===== config.mk =====
export PLATFORM = ihp-sg13g2
export DESIGN_NAME = stage_issue_queue
export DESIGN_NICKNAME = d
export VERILOG_FILES = /design/src/rtl/stage_issue_queue.sv
export SDC_FILE = /design/constraint.sdc
export NUM_CORES = 1
export LEC_CHECK = 0
export ABC_AREA = 1
export BUFFER_PORTS_ARGS = -buffer_cell sg13g2_buf_2
export CAP_MARGIN = 20
export CELL_PAD_IN_SITES_DETAIL_PLACEMENT = 0
export CELL_PAD_IN_SITES_GLOBAL_PLACEMENT = 1
export CORE_MARGIN = 20
export CORE_UTILIZATION = 30
export CTS_CLUSTER_DIAMETER = 200
export CTS_CLUSTER_SIZE = 8
export DETAILED_ROUTE_END_ITERATION = 10
export PLACE_DENSITY = 0.68
export SETUP_SLACK_MARGIN = 0.5
export SYNTH_ARGS = -nofsm -noshare
export SYNTH_HDL_FRONTEND = slang
export SYNTH_SLANG_ARGS = --single-unit

===== constraint.sdc =====
create_clock -name clk_i -period 2.2 [get_ports clk_i]
set_clock_uncertainty 0.05 [all_clocks]
set_input_delay 0.44 -clock clk_i [delete_from_list [all_inputs] [get_ports clk_i]]
set_output_delay 0.44 -clock clk_i [all_outputs]
set_load 0.05 [all_outputs]

===== src/rtl/stage_issue_queue.sv =====
// stage_issue_queue -- in-order issue stage between decode and execute.
//
// Purpose: buffers decoded instructions in a DEPTH-entry circular queue,
// resolves register operands through BYPASS_PORTS writeback forwarding
// channels (index 0 youngest / highest priority, x0 never forwarded), stalls
// the queue head on an unresolved operand, and presents the resolved ALU
// operands in a registered issue output.
//
// Ports:
//   clk_i, rst_i            clock, synchronous active-high reset
//   flush_i                 discard queued and issued-but-unconsumed work
//   decode_*_i              offered instruction (pc, ir, cw, ra, rb, valid)
//   decode_ready_o          queue can accept (registered state only)
//   wb_addr_i/wb_data_i     per-port in-flight destination and value
//   wb_valid_i/wb_ready_i   per-port write present / value final
//   issue_cw_o, issue_alu_op1_o, issue_alu_op2_o, issue_valid_o
//                           registered issue output
//   issue_ready_i           execute consumes on valid && ready
//   issue_stall_count_o     operand-hazard stall cycles
//
// Optional feature macro: STAGE_ISSUE_STALL_COUNTER_EN enables the stall
// counter; without it issue_stall_count_o is tied to 0.

package stage_issue_queue_pkg;
  typedef logic [31:0] word_t;
  typedef logic [4:0]  regaddr_t;

  localparam logic [1:0] ALU_OP1_ZERO = 2'd0;
  localparam logic [1:0] ALU_OP1_RS1  = 2'd1;
  localparam logic [1:0] ALU_OP1_IMMU = 2'd2;

  localparam logic [2:0] ALU_OP2_ZERO = 3'd0;
  localparam logic [2:0] ALU_OP2_RS2  = 3'd1;
  localparam logic [2:0] ALU_OP2_IMMI = 3'd2;
  localparam logic [2:0] ALU_OP2_IMMS = 3'd3;
  localparam logic [2:0] ALU_OP2_PC   = 3'd4;

  typedef struct packed {
    logic       ra_used;
    logic       rb_used;
    logic [1:0] alu_op1;
    logic [2:0] alu_op2;
  } control_word_t;
endpackage

module stage_issue_queue
  import stage_issue_queue_pkg::*;
#(
  parameter int DEPTH        = 2,
  parameter int BYPASS_PORTS = 4
) (
  input  logic                    clk_i,
  input  logic                    rst_i,
  input  logic                    flush_i,
  input  word_t                   decode_pc_i,
  input  word_t                   decode_ir_i,
  input  control_word_t           decode_cw_i,
  input  word_t                   decode_ra_i,
  input  word_t                   decode_rb_i,
  input  logic                    decode_valid_i,
  output logic                    decode_ready_o,
  input  regaddr_t                wb_addr_i [BYPASS_PORTS],
  input  word_t                   wb_data_i [BYPASS_PORTS],
  input  logic [BYPASS_PORTS-1:0] wb_valid_i,
  input  logic [BYPASS_PORTS-1:0] wb_ready_i,
  output control_word_t           issue_cw_o,
  output word_t                   issue_alu_op1_o,
  output word_t                   issue_alu_op2_o,
  output logic                    issue_valid_o,
  input  logic                    issue_ready_i,
  output logic [31:0]             issue_stall_count_o
);

  localparam int CW = $clog2(DEPTH + 1);
  localparam int PW = (DEPTH > 1) ? $clog2(DEPTH) : 1;
  localparam logic [CW-1:0] FULL_COUNT = CW'(DEPTH);
  localparam logic [PW-1:0] LAST_PTR   = PW'(DEPTH - 1);

  word_t         r_qPc [DEPTH];
  word_t         r_qIr [DEPTH];
  control_word_t r_qCw [DEPTH];
  word_t         r_qRa [DEPTH];
  word_t         r_qRb [DEPTH];
  logic [PW-1:0] r_head, r_tail;
  logic [CW-1:0] r_count;

  control_word_t r_issueCw;
  word_t         r_issueOp1, r_issueOp2;
  logic          r_issueValid;

  logic          w_decodeOccurs, w_queueHasHead, w_headPresent;
  word_t         w_headPc, w_headIr, w_headRa, w_headRb;
  control_word_t w_headCw;
  regaddr_t      w_rs1, w_rs2;
  word_t         w_ra, w_rb, w_op1, w_op2;
  logic          w_raReady, w_rbReady, w_hazard;
  logic          w_issueLoad, w_push, w_pop;
  word_t         w_immI, w_immS, w_immU;
  logic          w_unusedIrBits;

  function automatic logic [PW-1:0] nextPtr(input logic [PW-1:0] p);
    return (p == LAST_PTR) ? '0 : p + PW'(1);
  endfunction

  // Ready depends only on the registered count, so execute/writeback never
  // reach decode combinationally.
  assign decode_ready_o = (r_count < FULL_COUNT);
  assign w_decodeOccurs = decode_valid_i && decode_ready_o;

  // With an empty queue the incoming instruction is the head (fall-through).
  assign w_queueHasHead = (r_count != '0);
  assign w_headPresent  = w_queueHasHead || w_decodeOccurs;
  assign w_headPc = w_queueHasHead ? r_qPc[r_head] : decode_pc_i;
  assign w_headIr = w_queueHasHead ? r_qIr[r_head] : decode_ir_i;
  assign w_headCw = w_queueHasHead ? r_qCw[r_head] : decode_cw_i;
  assign w_headRa = w_queueHasHead ? r_qRa[r_head] : decode_ra_i;
  assign w_headRb = w_queueHasHead ? r_qRb[r_head] : decode_rb_i;

  assign w_rs1 = w_headIr[19:15];
  assign w_rs2 = w_headIr[24:20];
  assign w_immI = {{20{w_headIr[31]}}, w_headIr[31:20]};
  assign w_immS = {{20{w_headIr[31]}}, w_headIr[31:25], w_headIr[11:7]};
  assign w_immU = {w_headIr[31:12], 12'h000};
  assign w_unusedIrBits = ^{w_headIr[14:12], w_headIr[6:0]};

  // Scanning from the highest port down lets the lowest-index match win.
  always_comb begin
    w_ra      = w_headRa;
    w_raReady = 1'b1;
    w_rb      = w_headRb;
    w_rbReady = 1'b1;
    for (int i = BYPASS_PORTS - 1; i >= 0; i--) begin
      if (wb_valid_i[i] && (wb_addr_i[i] == w_rs1) && (w_rs1 != '0)) begin
        w_ra      = wb_data_i[i];
        w_raReady = wb_ready_i[i];
      end
      if (wb_valid_i[i] && (wb_addr_i[i] == w_rs2) && (w_rs2 != '0)) begin
        w_rb      = wb_data_i[i];
        w_rbReady = wb_ready_i[i];
      end
    end
  end

  assign w_hazard = (w_headCw.ra_used && !w_raReady) ||
                    (w_headCw.rb_used && !w_rbReady);

  always_comb begin
    w_op1 = '0;
    case (w_headCw.alu_op1)
      ALU_OP1_IMMU: w_op1 = w_immU;
      ALU_OP1_RS1:  w_op1 = w_ra;
      default:      w_op1 = '0;
    endcase
  end

  always_comb begin
    w_op2 = '0;
    case (w_headCw.alu_op2)
      ALU_OP2_IMMI: w_op2 = w_immI;
      ALU_OP2_IMMS: w_op2 = w_immS;
      ALU_OP2_PC:   w_op2 = w_headPc;
      ALU_OP2_RS2:  w_op2 = w_rb;
      default:      w_op2 = '0;
    endcase
  end

  // A fall-through instruction that issues immediately never enters storage.
  assign w_issueLoad = w_headPresent && !w_hazard && !flush_i &&
                       (!r_issueValid || issue_ready_i);
  assign w_pop  = w_issueLoad && w_queueHasHead;
  assign w_push = w_decodeOccurs && !flush_i && !(w_issueLoad && !w_queueHasHead);

  // Queue storage carries no reset; the pointers and count define validity.
  always_ff @(posedge clk_i) begin
    if (w_push) begin
      r_qPc[r_tail] <= decode_pc_i;
      r_qIr[r_tail] <= decode_ir_i;
      r_qCw[r_tail] <= decode_cw_i;
      r_qRa[r_tail] <= decode_ra_i;
      r_qRb[r_tail] <= decode_rb_i;
    end
  end

  // Pointer and occupancy bookkeeping; flush empties the queue like reset.
  always_ff @(posedge clk_i) begin
    if (rst_i || flush_i) begin
      r_head  <= '0;
      r_tail  <= '0;
      r_count <= '0;
    end else begin
      if (w_push) r_tail <= nextPtr(r_tail);
      if (w_pop)  r_head <= nextPtr(r_head);
      case ({w_push, w_pop})
        2'b10:   r_count <= r_count + CW'(1);
        2'b01:   r_count <= r_count - CW'(1);
        default: r_count <= r_count;
      endcase
    end
  end

  // Issue register: data only changes on a load, so it holds while stalled
  // by execute; flush drops valid but keeps the stale payload.
  always_ff @(posedge clk_i) begin
    if (rst_i) begin
      r_issueValid <= 1'b0;
      r_issueCw    <= '0;
      r_issueOp1   <= '0;
      r_issueOp2   <= '0;
    end else if (flush_i) begin
      r_issueValid <= 1'b0;
    end else if (w_issueLoad) begin
      r_issueValid <= 1'b1;
      r_issueCw    <= w_headCw;
      r_issueOp1   <= w_op1;
      r_issueOp2   <= w_op2;
    end else if (issue_ready_i) begin
      r_issueValid <= 1'b0;
    end
  end

  assign issue_valid_o   = r_issueValid;
  assign issue_cw_o      = r_issueCw;
  assign issue_alu_op1_o = r_issueOp1;
  assign issue_alu_op2_o = r_issueOp2;

`ifdef STAGE_ISSUE_STALL_COUNTER_EN
  logic [31:0] r_stallCount;

  // Counts every cycle the head waits on an operand; survives flush.
  always_ff @(posedge clk_i) begin
    if (rst_i) begin
      r_stallCount <= '0;
    end else if (w_headPresent && w_hazard) begin
      r_stallCount <= r_stallCount + 32'd1;
    end
  end

  assign issue_stall_count_o = r_stallCount;
`else
  assign issue_stall_count_o = '0;
`endif

endmodule


==> impl_metrics.json, run 1 <==
{
  "status": "complete, but fails checks",
  "violations": "setup timing",
  "overflow": 0,
  "ios": 401,
  "wirelength_mm": 127,
  "drtIter0Drc": 1080,
  "grt_usage_pct": 10.2,
  "antenna_found_initial": 0,
  "setup_viol": 75,
  "max_slew_margin_pct": 88.4,
  "num-nets-final": 4075,
  "avgSynthCellArea_um2": 14.3,
  "synth_simple_gate_area_share_pct": 16.7,
  "p_per_area_nw_per_um2": 354,
  "min_path_type": "reg -> reg",
  "place_ws_ns": -0.334,
  "finalCriticalPeriod_ns": 2.27,
  "start_kind": "flip-flop",
  "metal3WireLength_mm": 60.5,
  "clock_latency_ns": 0.30,
  "cts_max_path_buffers": 3,
  "dr.pass1.iters": 5,
  "nWellTaps": 0,
  "synth_compound_area_share_pct": 24.9,
  "cts_tree": "built",
  "cap_violations": 0,
  "drive_above_1_share_pct": 28.5,
  "cts_buffers": 51,
  "synth_area_um2": 38300,
  "synth_comb_area_leader": "compound AO/OA/AOI/OAI gates",
  "end_kind": "flip-flop",
  "io_buffers": 361,
  "most-common-layout-cells": "487 x o21ai_1, 466 x buf_2, 380 x a21oi_1",
  "synth.distinct_cells": 32,
  "die_width_um": 397,
  "arrival_ns": 2.38,
  "dp_hpwl_mm": 107,
  "synthMuxAreaShare_pct": 1.99,
  "ctsHoldBuffers": 0,
  "netlist_instances": 2682,
  "fin_ws_ns": -0.0656,
  "critPathKind": "reg -> reg",
  "drv_slew": 0,
  "ant_nets": 0,
  "grt_max_degree": 9,
  "core_region_area_um2": 125000,
  "finalHoldViolations": 0,
  "grt_pass1_wl_mm": 175,
  "syn2layout_area_growth_pct": 38.5,
  "place_inst": 3659,
  "clock_sinks": 333,
  "wl_metal4_mm": 3.03,
  "metal2Wirelength_mm": 63.4,
  "std_cell_rows": 93,
  "grt_setup_unrepaired": "yes",
  "path_max_fanout": 8,
  "root_buffer": "buf_16",
  "vias": 21000,
  "synth_xor_area_share_pct": 0.455,
  "finalCritPeriodShare_pct": 103,
  "ir_drop_uv": 9560,
  "gp_congestion": 0.611,
  "p_leak_uw": 4.87,
  "layout_commonest_cell": "o21ai_1",
  "grt_pass1_vias": 21400,
  "ys_ff_latch": 333,
  "start_util_pct": 30.5,
  "die_h_um": 397,
  "routedWlPerCell_um": 33.6,
  "drc": 0,
  "tns_ns": -2.08,
  "htreeDepth": 3,
  "fmax_ghz": 0.441,
  "ys_seq_area_share_pct": 42.6,
  "clk_pin_slew_worst_paths_ns": 0.03,
  "finalNonFillerCells": 3784,
  "viasPerCell": 5.55,
  "design.die.area_um2": 158000,
  "drv_fanout": 0,
  "worst_pin_slew_ns": 0.292,
  "whs_ns": 0.233,
  "synthesis.yosys.warnings": 1,
  "crit_required_ns": 2.31,
  "antennaDiodeCount": 0
}
## worst max-delay path, stage by stage (launching register included)
cell and delay, ns:
dfrbpq_2 0.18, nor2_2 0.07, buf_8 0.10, buf_4 0.14
nand2_1 0.08, nand2_2 0.08, buf_2 0.10, xnor2_1 0.09
nand2_1 0.08, nor2_2 0.07, nand2_2 0.08, nor2b_2 0.07
nor2_2 0.05, nand2_2 0.04, nand2_2 0.05, nand2_2 0.04
nand3_1 0.10, nand3_1 0.09, buf_8 0.14, buf_2 0.10
buf_8 0.07, buf_16 0.07, buf_4 0.09, nand2_1 0.05
o21ai_1 0.04
## through the flow
step / utilization (%) / area (µm²) / total power [µW]
2_1_floorplan: - / 41500 / 11600
3_3_place_gp: 37.1 / 46600 / 12700
3_5_place_dp: 37.1 / 46600 / 12700
4_1_cts: 41.5 / 52000 / 18700
5_1_grt: 42.3 / 53000 / 19400
6_report: 42.3 / 53000 / 18800
## report_power, final
group | switching, µW | internal [µW]
registers | 397 | 9510
clock network | 2010 | 3800
logic | 1710 | 1340
## cell usage after synthesis (all sizes together)
library cell	count	share of area, %
nand4	3	0.085
mux2	42	2.0
nand2	479	10
dfrbpq	333	43
nor3	11	0.28
nand3	50	1.2
buf	247	10
nor2b	16	0.42
nand2b	20	0.47
o21ai	487	12
a21o	63	2.1
inv	231	3.4
nor2	213	4.1
a221oi	1	0.038
xnor2	12	0.46
tielo	1	0.019
a22oi	28	0.79
tiehi	1	0.019
nand3b	5	0.17
a21oi	439	10
## routing by layer
layer | track usage (%) | up-vias | share of wire [%]
Metal1 | - | 11000 | -
Metal2 | 23.5 | 9541 | 50
Metal3 | 17.6 | 442 | 48
Metal4 | 0.127 | 10 | 2.4
Metal5 | 0 | - | 0.041
## area by class of cell
class                      count  area [µm²]
inverter                     231        1320
fill                        7923       72400
timing repair buffer         928       12400
sequential                   333       16300
multi-input combinational   1869       17700
tie                          365        2650
clock buffer                  58        2610
## flip-flops by register name, summed over array words and instances, names as in the netlist, named ones only
name             cells
r_qPc               64
r_qRb               64
r_head               1
r_qRa               64
r_count              2
issue_alu_op1_o     32
issue_alu_op2_o     32
r_tail               1
r_qIr               50
issue_valid_o        1
r_qCw               14
issue_cw_o           7
## what timing repair did
action | 4_1_cts | 5_1_grt
endpoints found under the setup margin | 333 | 333
setup buffers | 49 | 18
pin swaps | 62 | 58
resized for setup | 265 | 128
## worst paths after layout
kind              slack, ns  depth (start not counted)          from            to
setup / recovery      -0.07                         24    r_count[0]   r_qCw[1][5]
hold / removal         0.23                          2  r_qIr[0][10]  r_qIr[0][10]
setup reg to reg      -0.07                         24    r_count[0]   r_qCw[1][5]
hold reg to reg        0.23                          2  r_qIr[0][10]  r_qIr[0][10]
## cells by family (layout without fill, tap and decap cells)
kind of cell	after synthesis	after routing
AO/OA/AOI/OAI	1018	1018
AND/OR/NAND/NOR	797	797
buffers and inverters	478	1217
flip-flops	333	333
multiplexers	42	42
XOR/XNOR	12	12
other	2	365
Note: power is estimated with default switching activity, not from simulation.
==> run 2, diff against run 1 <==
--- a/config.mk
+++ b/config.mk
@@ -11,11 +11,11 @@
 export CELL_PAD_IN_SITES_DETAIL_PLACEMENT = 0
 export CELL_PAD_IN_SITES_GLOBAL_PLACEMENT = 1
 export CORE_MARGIN = 20
-export CORE_UTILIZATION = 30
+export CORE_UTILIZATION = 35
 export CTS_CLUSTER_DIAMETER = 200
 export CTS_CLUSTER_SIZE = 8
 export DETAILED_ROUTE_END_ITERATION = 10
-export PLACE_DENSITY = 0.68
+export PLACE_DENSITY = 0.76
 export SETUP_SLACK_MARGIN = 0.5
 export SYNTH_ARGS = -nofsm -noshare
 export SYNTH_HDL_FRONTEND = slang
==> run 2 against run 1 <==
  * The run still ends with setup timing unresolved
  * Largest power group unchanged
  * Global-route usage rose by 1.1 points
  * Critical endpoint is now r_qIr[1][16]
  * Register-to-register slack got worse by 0.12 ns
  * Combinational power increased by 9.5%
  * Cell count rose by 0.92%
  * Worst setup slack worse by 0.12 ns
  * Non-clock buffer count increased by 35
  * Worst hold slack worse by 0.0017 ns
  * Die area down 13%
==> impl_metrics.json, run 2 (synthesis results as in run 1) <==
{
  "clock_sinks": 333,
  "crit_required_ns": 2.31,
  "wl_metal4_mm": 3.58,
  "grt_usage_pct": 11.2,
  "r2r_end": "r_qIr[1][16]",
  "power.switching_uw": 4200,
  "die_h_um": 371,
  "critPathKind": "reg -> reg",
  "metal2Wirelength_mm": 61.7,
  "root_buffer": "buf_16",
  "cts_tree": "built",
  "overflow": 0,
  "grt_setup_unrepaired": "yes",
  "tns_ns": -30.73,
  "reg2reg_slack_ns": -0.19,
  "worst_pin_slew_ns": 0.309,
  "metal3WireLength_mm": 58.1,
  "path_max_fanout": 8,
  "drtIter0Drc": 1256,
  "fmax_ghz": 0.419,
  "max_slew_margin_pct": 87.7,
  "most-common-layout-cells": "487 x o21ai_1, 463 x buf_2, 334 x a21oi_1",
  "rr_startpoint": "r_count[0]",
  "die_width_um": 371,
  "nFillCells": 6281,
  "ant_nets": 0,
  "nWellTaps": 0,
  "layout_commonest_cell": "o21ai_1",
  "routedWlPerCell_um": 32.5,
  "drc": 0,
  "hold_depth": 1,
  "wirelength_mm": 124,
  "viasPerCell": 5.66,
  "ff_latch_area_um2": 16300,
  "start_kind": "flip-flop",
  "status": "complete, but fails checks",
  "std_cell_rows": 86,
  "switching_share_pct": 22.0,
  "clk_pin_slew_worst_paths_ns": 0.03,
  "ctsHoldBuffers": 0,
  "grt_pass1_vias": 21500,
  "min_path_type": "reg -> reg",
  "cts_buffers": 51,
  "dp_hpwl_mm": 102,
  "num-nets-final": 4110,
  "finalHoldViolations": 0,
  "setup_viol": 332,
  "clock_latency_ns": 0.29,
  "htreeDepth": 3,
  "combPwrFrac_pct": 17.5,
  "min_from": "r_head",
  "end_kind": "flip-flop",
  "place_area_um2": 46200,
  "drv_fanout": 0,
  "antenna_found_initial": 0,
  "gp_congestion": 0.594,
  "finalCriticalPeriod_ns": 2.39,
  "intPower_uw": 14900,
  "power_frac_seq_pct": 52.1,
  "drive_above_1_share_pct": 30.6,
  "multi_input_area_um2": 18100,
  "finalCritPeriodShare_pct": 109,
  "core_region_area_um2": 107000,
  "drv_slew": 0,
  "p_leak_uw": 3.70,
  "grt_pass1_wl_mm": 171,
  "violations": "setup timing",
  "design.die.area_um2": 137000,
  "antennaDiodeCount": 0,
  "io_buffers": 361,
  "p_total_uw": 19100,
  "r2r_cells": 25,
  "fin_area_um2": 54800,
  "cts_max_path_buffers": 3,
  "fin_ws_ns": -0.189,
  "dr.pass1.iters": 4,
  "vias": 21600,
  "grt_max_degree": 9,
  "arrival_ns": 2.50,
  "p_per_area_nw_per_um2": 348,
  "ir_drop_uv": 11000,
  "pwr-share-clk_pct": 30.4,
  "ios": 401,
  "syn2layout_area_growth_pct": 43.3,
  "start_util_pct": 35.7,
  "top_regs": "r_qPc (64), r_qRa (64), r_qRb (64)",
  "cap_violations": 0
}
## run 2: worst max path at each step
stage,startpoint,endpoint,slack (ns),depth (start not counted)
floorplan,r_count[0],r_qIr[0][23],0.24,23
global placement,r_count[0],r_qRb[0][20],-0.21,18
detailed placement,decode_ir_i[19],issue_alu_op1_o[10],-0.38,19
CTS,r_count[0],issue_alu_op1_o[12],-0.06,20
global route,r_count[0],r_qIr[1][16],-0.37,27
finish,r_count[0],r_qIr[1][16],-0.19,25
## run 2: critical path, stage by stage, from the launching register on
cell and delay (ns):
dfrbpq_1 0.18, nor2_2 0.14, buf_8 0.13, inv_16 0.04, buf_16 0.07, nand3_1 0.05, nand2_2 0.12, xnor2_1 0.10
nand2_1 0.07, nor2_2 0.07, nand2_2 0.12, nor2b_2 0.12, nand2_2 0.03, nand2_2 0.05, a21oi_2 0.07, nand3_1 0.14
nand3_1 0.07, buf_4 0.10, buf_1 0.07, buf_1 0.07, buf_1 0.07, buf_2 0.09, buf_8 0.08, buf_1 0.08
nand2_2 0.04, o21ai_1 0.04
## run 2: metrics by stage
stage / setup slack [ns] / util (%) / std cells / hold slack, ns
after floorplan: 0.239 / - / 3045 / 0.213
after detailed placement: -0.376 / 43.0 / 3668 / 0.223
after CTS: -0.0594 / 47.7 / 3770 / 0.232
after global placement: -0.214 / 43.0 / 3663 / 0.218
after global routing: -0.369 / 51.1 / 3819 / 0.242
final: -0.189 / 51.1 / 3819 / 0.232
## run 2: metal layers
metal	global-route usage [%]	part of all wire [%]	vias up
Metal2	25.7	50	9913
Metal3	19.6	47	565
Metal4	0.0858	2.9	38
Metal5	0.119	0.64	-
Metal1	-	-	11100
## run 2: power by group through the flow
stage,clock network (µW),logic (µW),registers (µW)
finish,5790,3340,9930
global route,6030,3620,9990
CTS,5820,2910,9910
detailed placement,0,2710,9970
global placement,0,2670,9950
floorplan,0,1610,10000
## run 2: final cells by class
class                           count  area share (%)
Multi-Input combinational cell   1869            33.1
Sequential cell                   333            29.8
Timing Repair Buffer              963            25.1
Tie cell                          365            4.83
Clock buffer                       58            4.76
Inverter                          231            2.43
## run 2: what timing repair did
item	in CTS	in global routing
setup endpoints to repair	333	333
setup buffers	44	49
gates resized for setup	261	331
pin swaps	73	90
==> run 3, diff against run 2 <==
--- a/config.mk
+++ b/config.mk
@@ -10,6 +10,7 @@
 export CAP_MARGIN = 20
 export CELL_PAD_IN_SITES_DETAIL_PLACEMENT = 0
 export CELL_PAD_IN_SITES_GLOBAL_PLACEMENT = 1
+export CORE_ASPECT_RATIO = 1.4
 export CORE_MARGIN = 20
 export CORE_UTILIZATION = 35
 export CTS_CLUSTER_DIAMETER = 200
==> run 3 against run 2 <==
  * The flow still finishes with violations (setup timing)
  * Sequential share of layout area about the same
  * Register-to-register slack got worse by 0.07 ns
  * Critical path depth increased by 3
  * Global-route usage increased by 0.063 points
  * Power decreased by 0.70%
  * Largest power group unchanged
==> impl_metrics.json, run 3 (synthesis results as in run 1) <==
{
  "slowest_delay_ns": 0.18,
  "drv_slew": 0,
  "start_kind": "flip-flop",
  "design.die.area_um2": 138000,
  "cap_violations": 0,
  "end_kind": "flip-flop",
  "tns_ns": -44.48,
  "syn2layout_area_growth_pct": 43.2,
  "finalCriticalPeriod_ns": 2.46,
  "p_leak_uw": 3.70,
  "path_buf_inv": 21,
  "cts_max_path_buffers": 3,
  "antenna_found_initial": 3,
  "core_region_area_um2": 108000,
  "io_buffers": 361,
  "ios": 401,
  "worst_pin_slew_ns": 0.290,
  "top_regs": "r_qPc (64), r_qRa (64), r_qRb (64)",
  "drtIter0Drc": 1321,
  "metal3WireLength_mm": 57.0,
  "dp_hpwl_mm": 101,
  "layout_commonest_cell": "o21ai_1",
  "die_width_um": 320,
  "grt_pass1_wl_mm": 171,
  "cp_slowest_cell": "dfrbpq_2",
  "root_buffer": "buf_16",
  "cts_tree": "built",
  "arrival_ns": 2.57,
  "multi_input_area_um2": 18100,
  "metal2Wirelength_mm": 61.6,
  "clock_sinks": 333,
  "drv_fanout": 0,
  "ff_latch_area_um2": 16300,
  "status": "complete, but fails checks",
  "drive_above_1_share_pct": 30.0,
  "critPathKind": "reg -> reg",
  "ctsHoldBuffers": 0,
  "grt_setup_unrepaired": "yes",
  "nFillCells": 6311,
  "clk_pin_slew_worst_paths_ns": 0.03,
  "die_h_um": 431,
  "std_cell_rows": 102,
  "num-nets-final": 4117,
  "cpLargestDelayFamily": "buffers and inverters",
  "grt_pass1_vias": 21300,
  "min_path_type": "reg -> reg",
  "grt_usage_pct": 11.3,
  "crit_required_ns": 2.31,
  "cts_buffers": 51,
  "ant_nets": 0,
  "path_max_fanout": 8,
  "place_ws_ns": -0.403,
  "fin_ws_ns": -0.256,
  "start_util_pct": 35.6,
  "fin_area_um2": 54800,
  "ir_drop_uv": 14300,
  "clock_latency_ns": 0.30,
  "viasPerCell": 5.69,
  "dr.pass1.iters": 5,
  "finalHoldViolations": 0,
  "nWellTaps": 0,
  "drc": 0,
  "fmax_ghz": 0.407,
  "gp_congestion": 0.606,
  "htreeDepth": 3,
  "violations": "setup timing",
  "routedWlPerCell_um": 32.0,
  "max_slew_margin_pct": 88.4,
  "p_per_area_nw_per_um2": 345,
  "vias": 21800,
  "antennaDiodeCount": 0,
  "place_area_um2": 46400,
  "wirelength_mm": 123,
  "path_common_cell": "buf_1",
  "utilization_pct": 51.0,
  "setup_viol": 330,
  "overflow": 0,
  "most-common-layout-cells": "487 x o21ai_1, 444 x buf_2, 333 x tiehi",
  "grt_max_degree": 9,
  "finalCritPeriodShare_pct": 112,
  "wl_metal4_mm": 3.68
}
## run 3: cell count changes in the layout (fill, tap and decap cells not counted), moves of 10 or more
cell	change
nand2_1	+42
nand2_2	-42
buf_8	+23
buf_2	-19
a21oi_1	-15
a21oi_2	+15
buf_4	+11
buf_16	-10
## run 3: worst paths after layout
check	endpoint	slack, ns	depth (start not counted)	startpoint
worst max-delay path	issue_alu_op2_o[3]	-0.26	28	r_count[0]
worst min-delay path	r_qRb[0][11]	0.23	2	r_qRb[0][11]
worst max register to register	issue_alu_op2_o[3]	-0.26	28	r_count[0]
worst min register to register	r_qRb[0][11]	0.23	2	r_qRb[0][11]
## run 3: metrics by stage
| step | std cells | hold slack, ns | total power [µW] |
|---|---|---|---|
| floorplan | 3045 | 0.213 | 11600 |
| global placement | 3664 | 0.225 | 12600 |
| detailed placement | 3665 | 0.229 | 12700 |
| CTS | 3794 | 0.237 | 18800 |
| global route | 3826 | 0.244 | 19500 |
| finish | 3826 | 0.234 | 18900 |
## run 3: worst register-to-register path: cells and delay by family, from the launching register on
kind	cells	stage delay (ns)
and+or+nand+nor	3	0.19
buffers and inverters	21	1.47
DFF	1	0.18
AOI/OAI and AO/OA	4	0.43
## run 3: timing repair
action	4_1_cts	5_1_grt
setup buffers	71	32
pin swaps	99	110
endpoints found under the setup margin	333	333
resized for setup	425	146
## run 3: layout make-up
| type | count | area share [%] |
|---|---|---|
| timing repair buffer | 970 | 25.3 |
| inverter | 231 | 2.39 |
| clock buffer | 58 | 4.76 |
| sequential | 333 | 29.8 |
| multi-input combinational | 1869 | 32.9 |
| tie | 365 | 4.83 |
## run 3: report_power, final
| part | internal [µW] | switching (µW) |
|---|---|---|
| registers | 9510 | 406 |
| clock network | 3800 | 2000 |
| logic | 1460 | 1750 |
## run 3: routing by layer
layer | part of all wire, % | up-vias | track usage (%)
Metal4 | 3.0 | 25 | 0.0714
Metal2 | 50 | 10100 | 27.1
Metal5 | 0.21 | - | 0
Metal1 | - | 11100 | -
Metal3 | 47 | 585 | 18.8
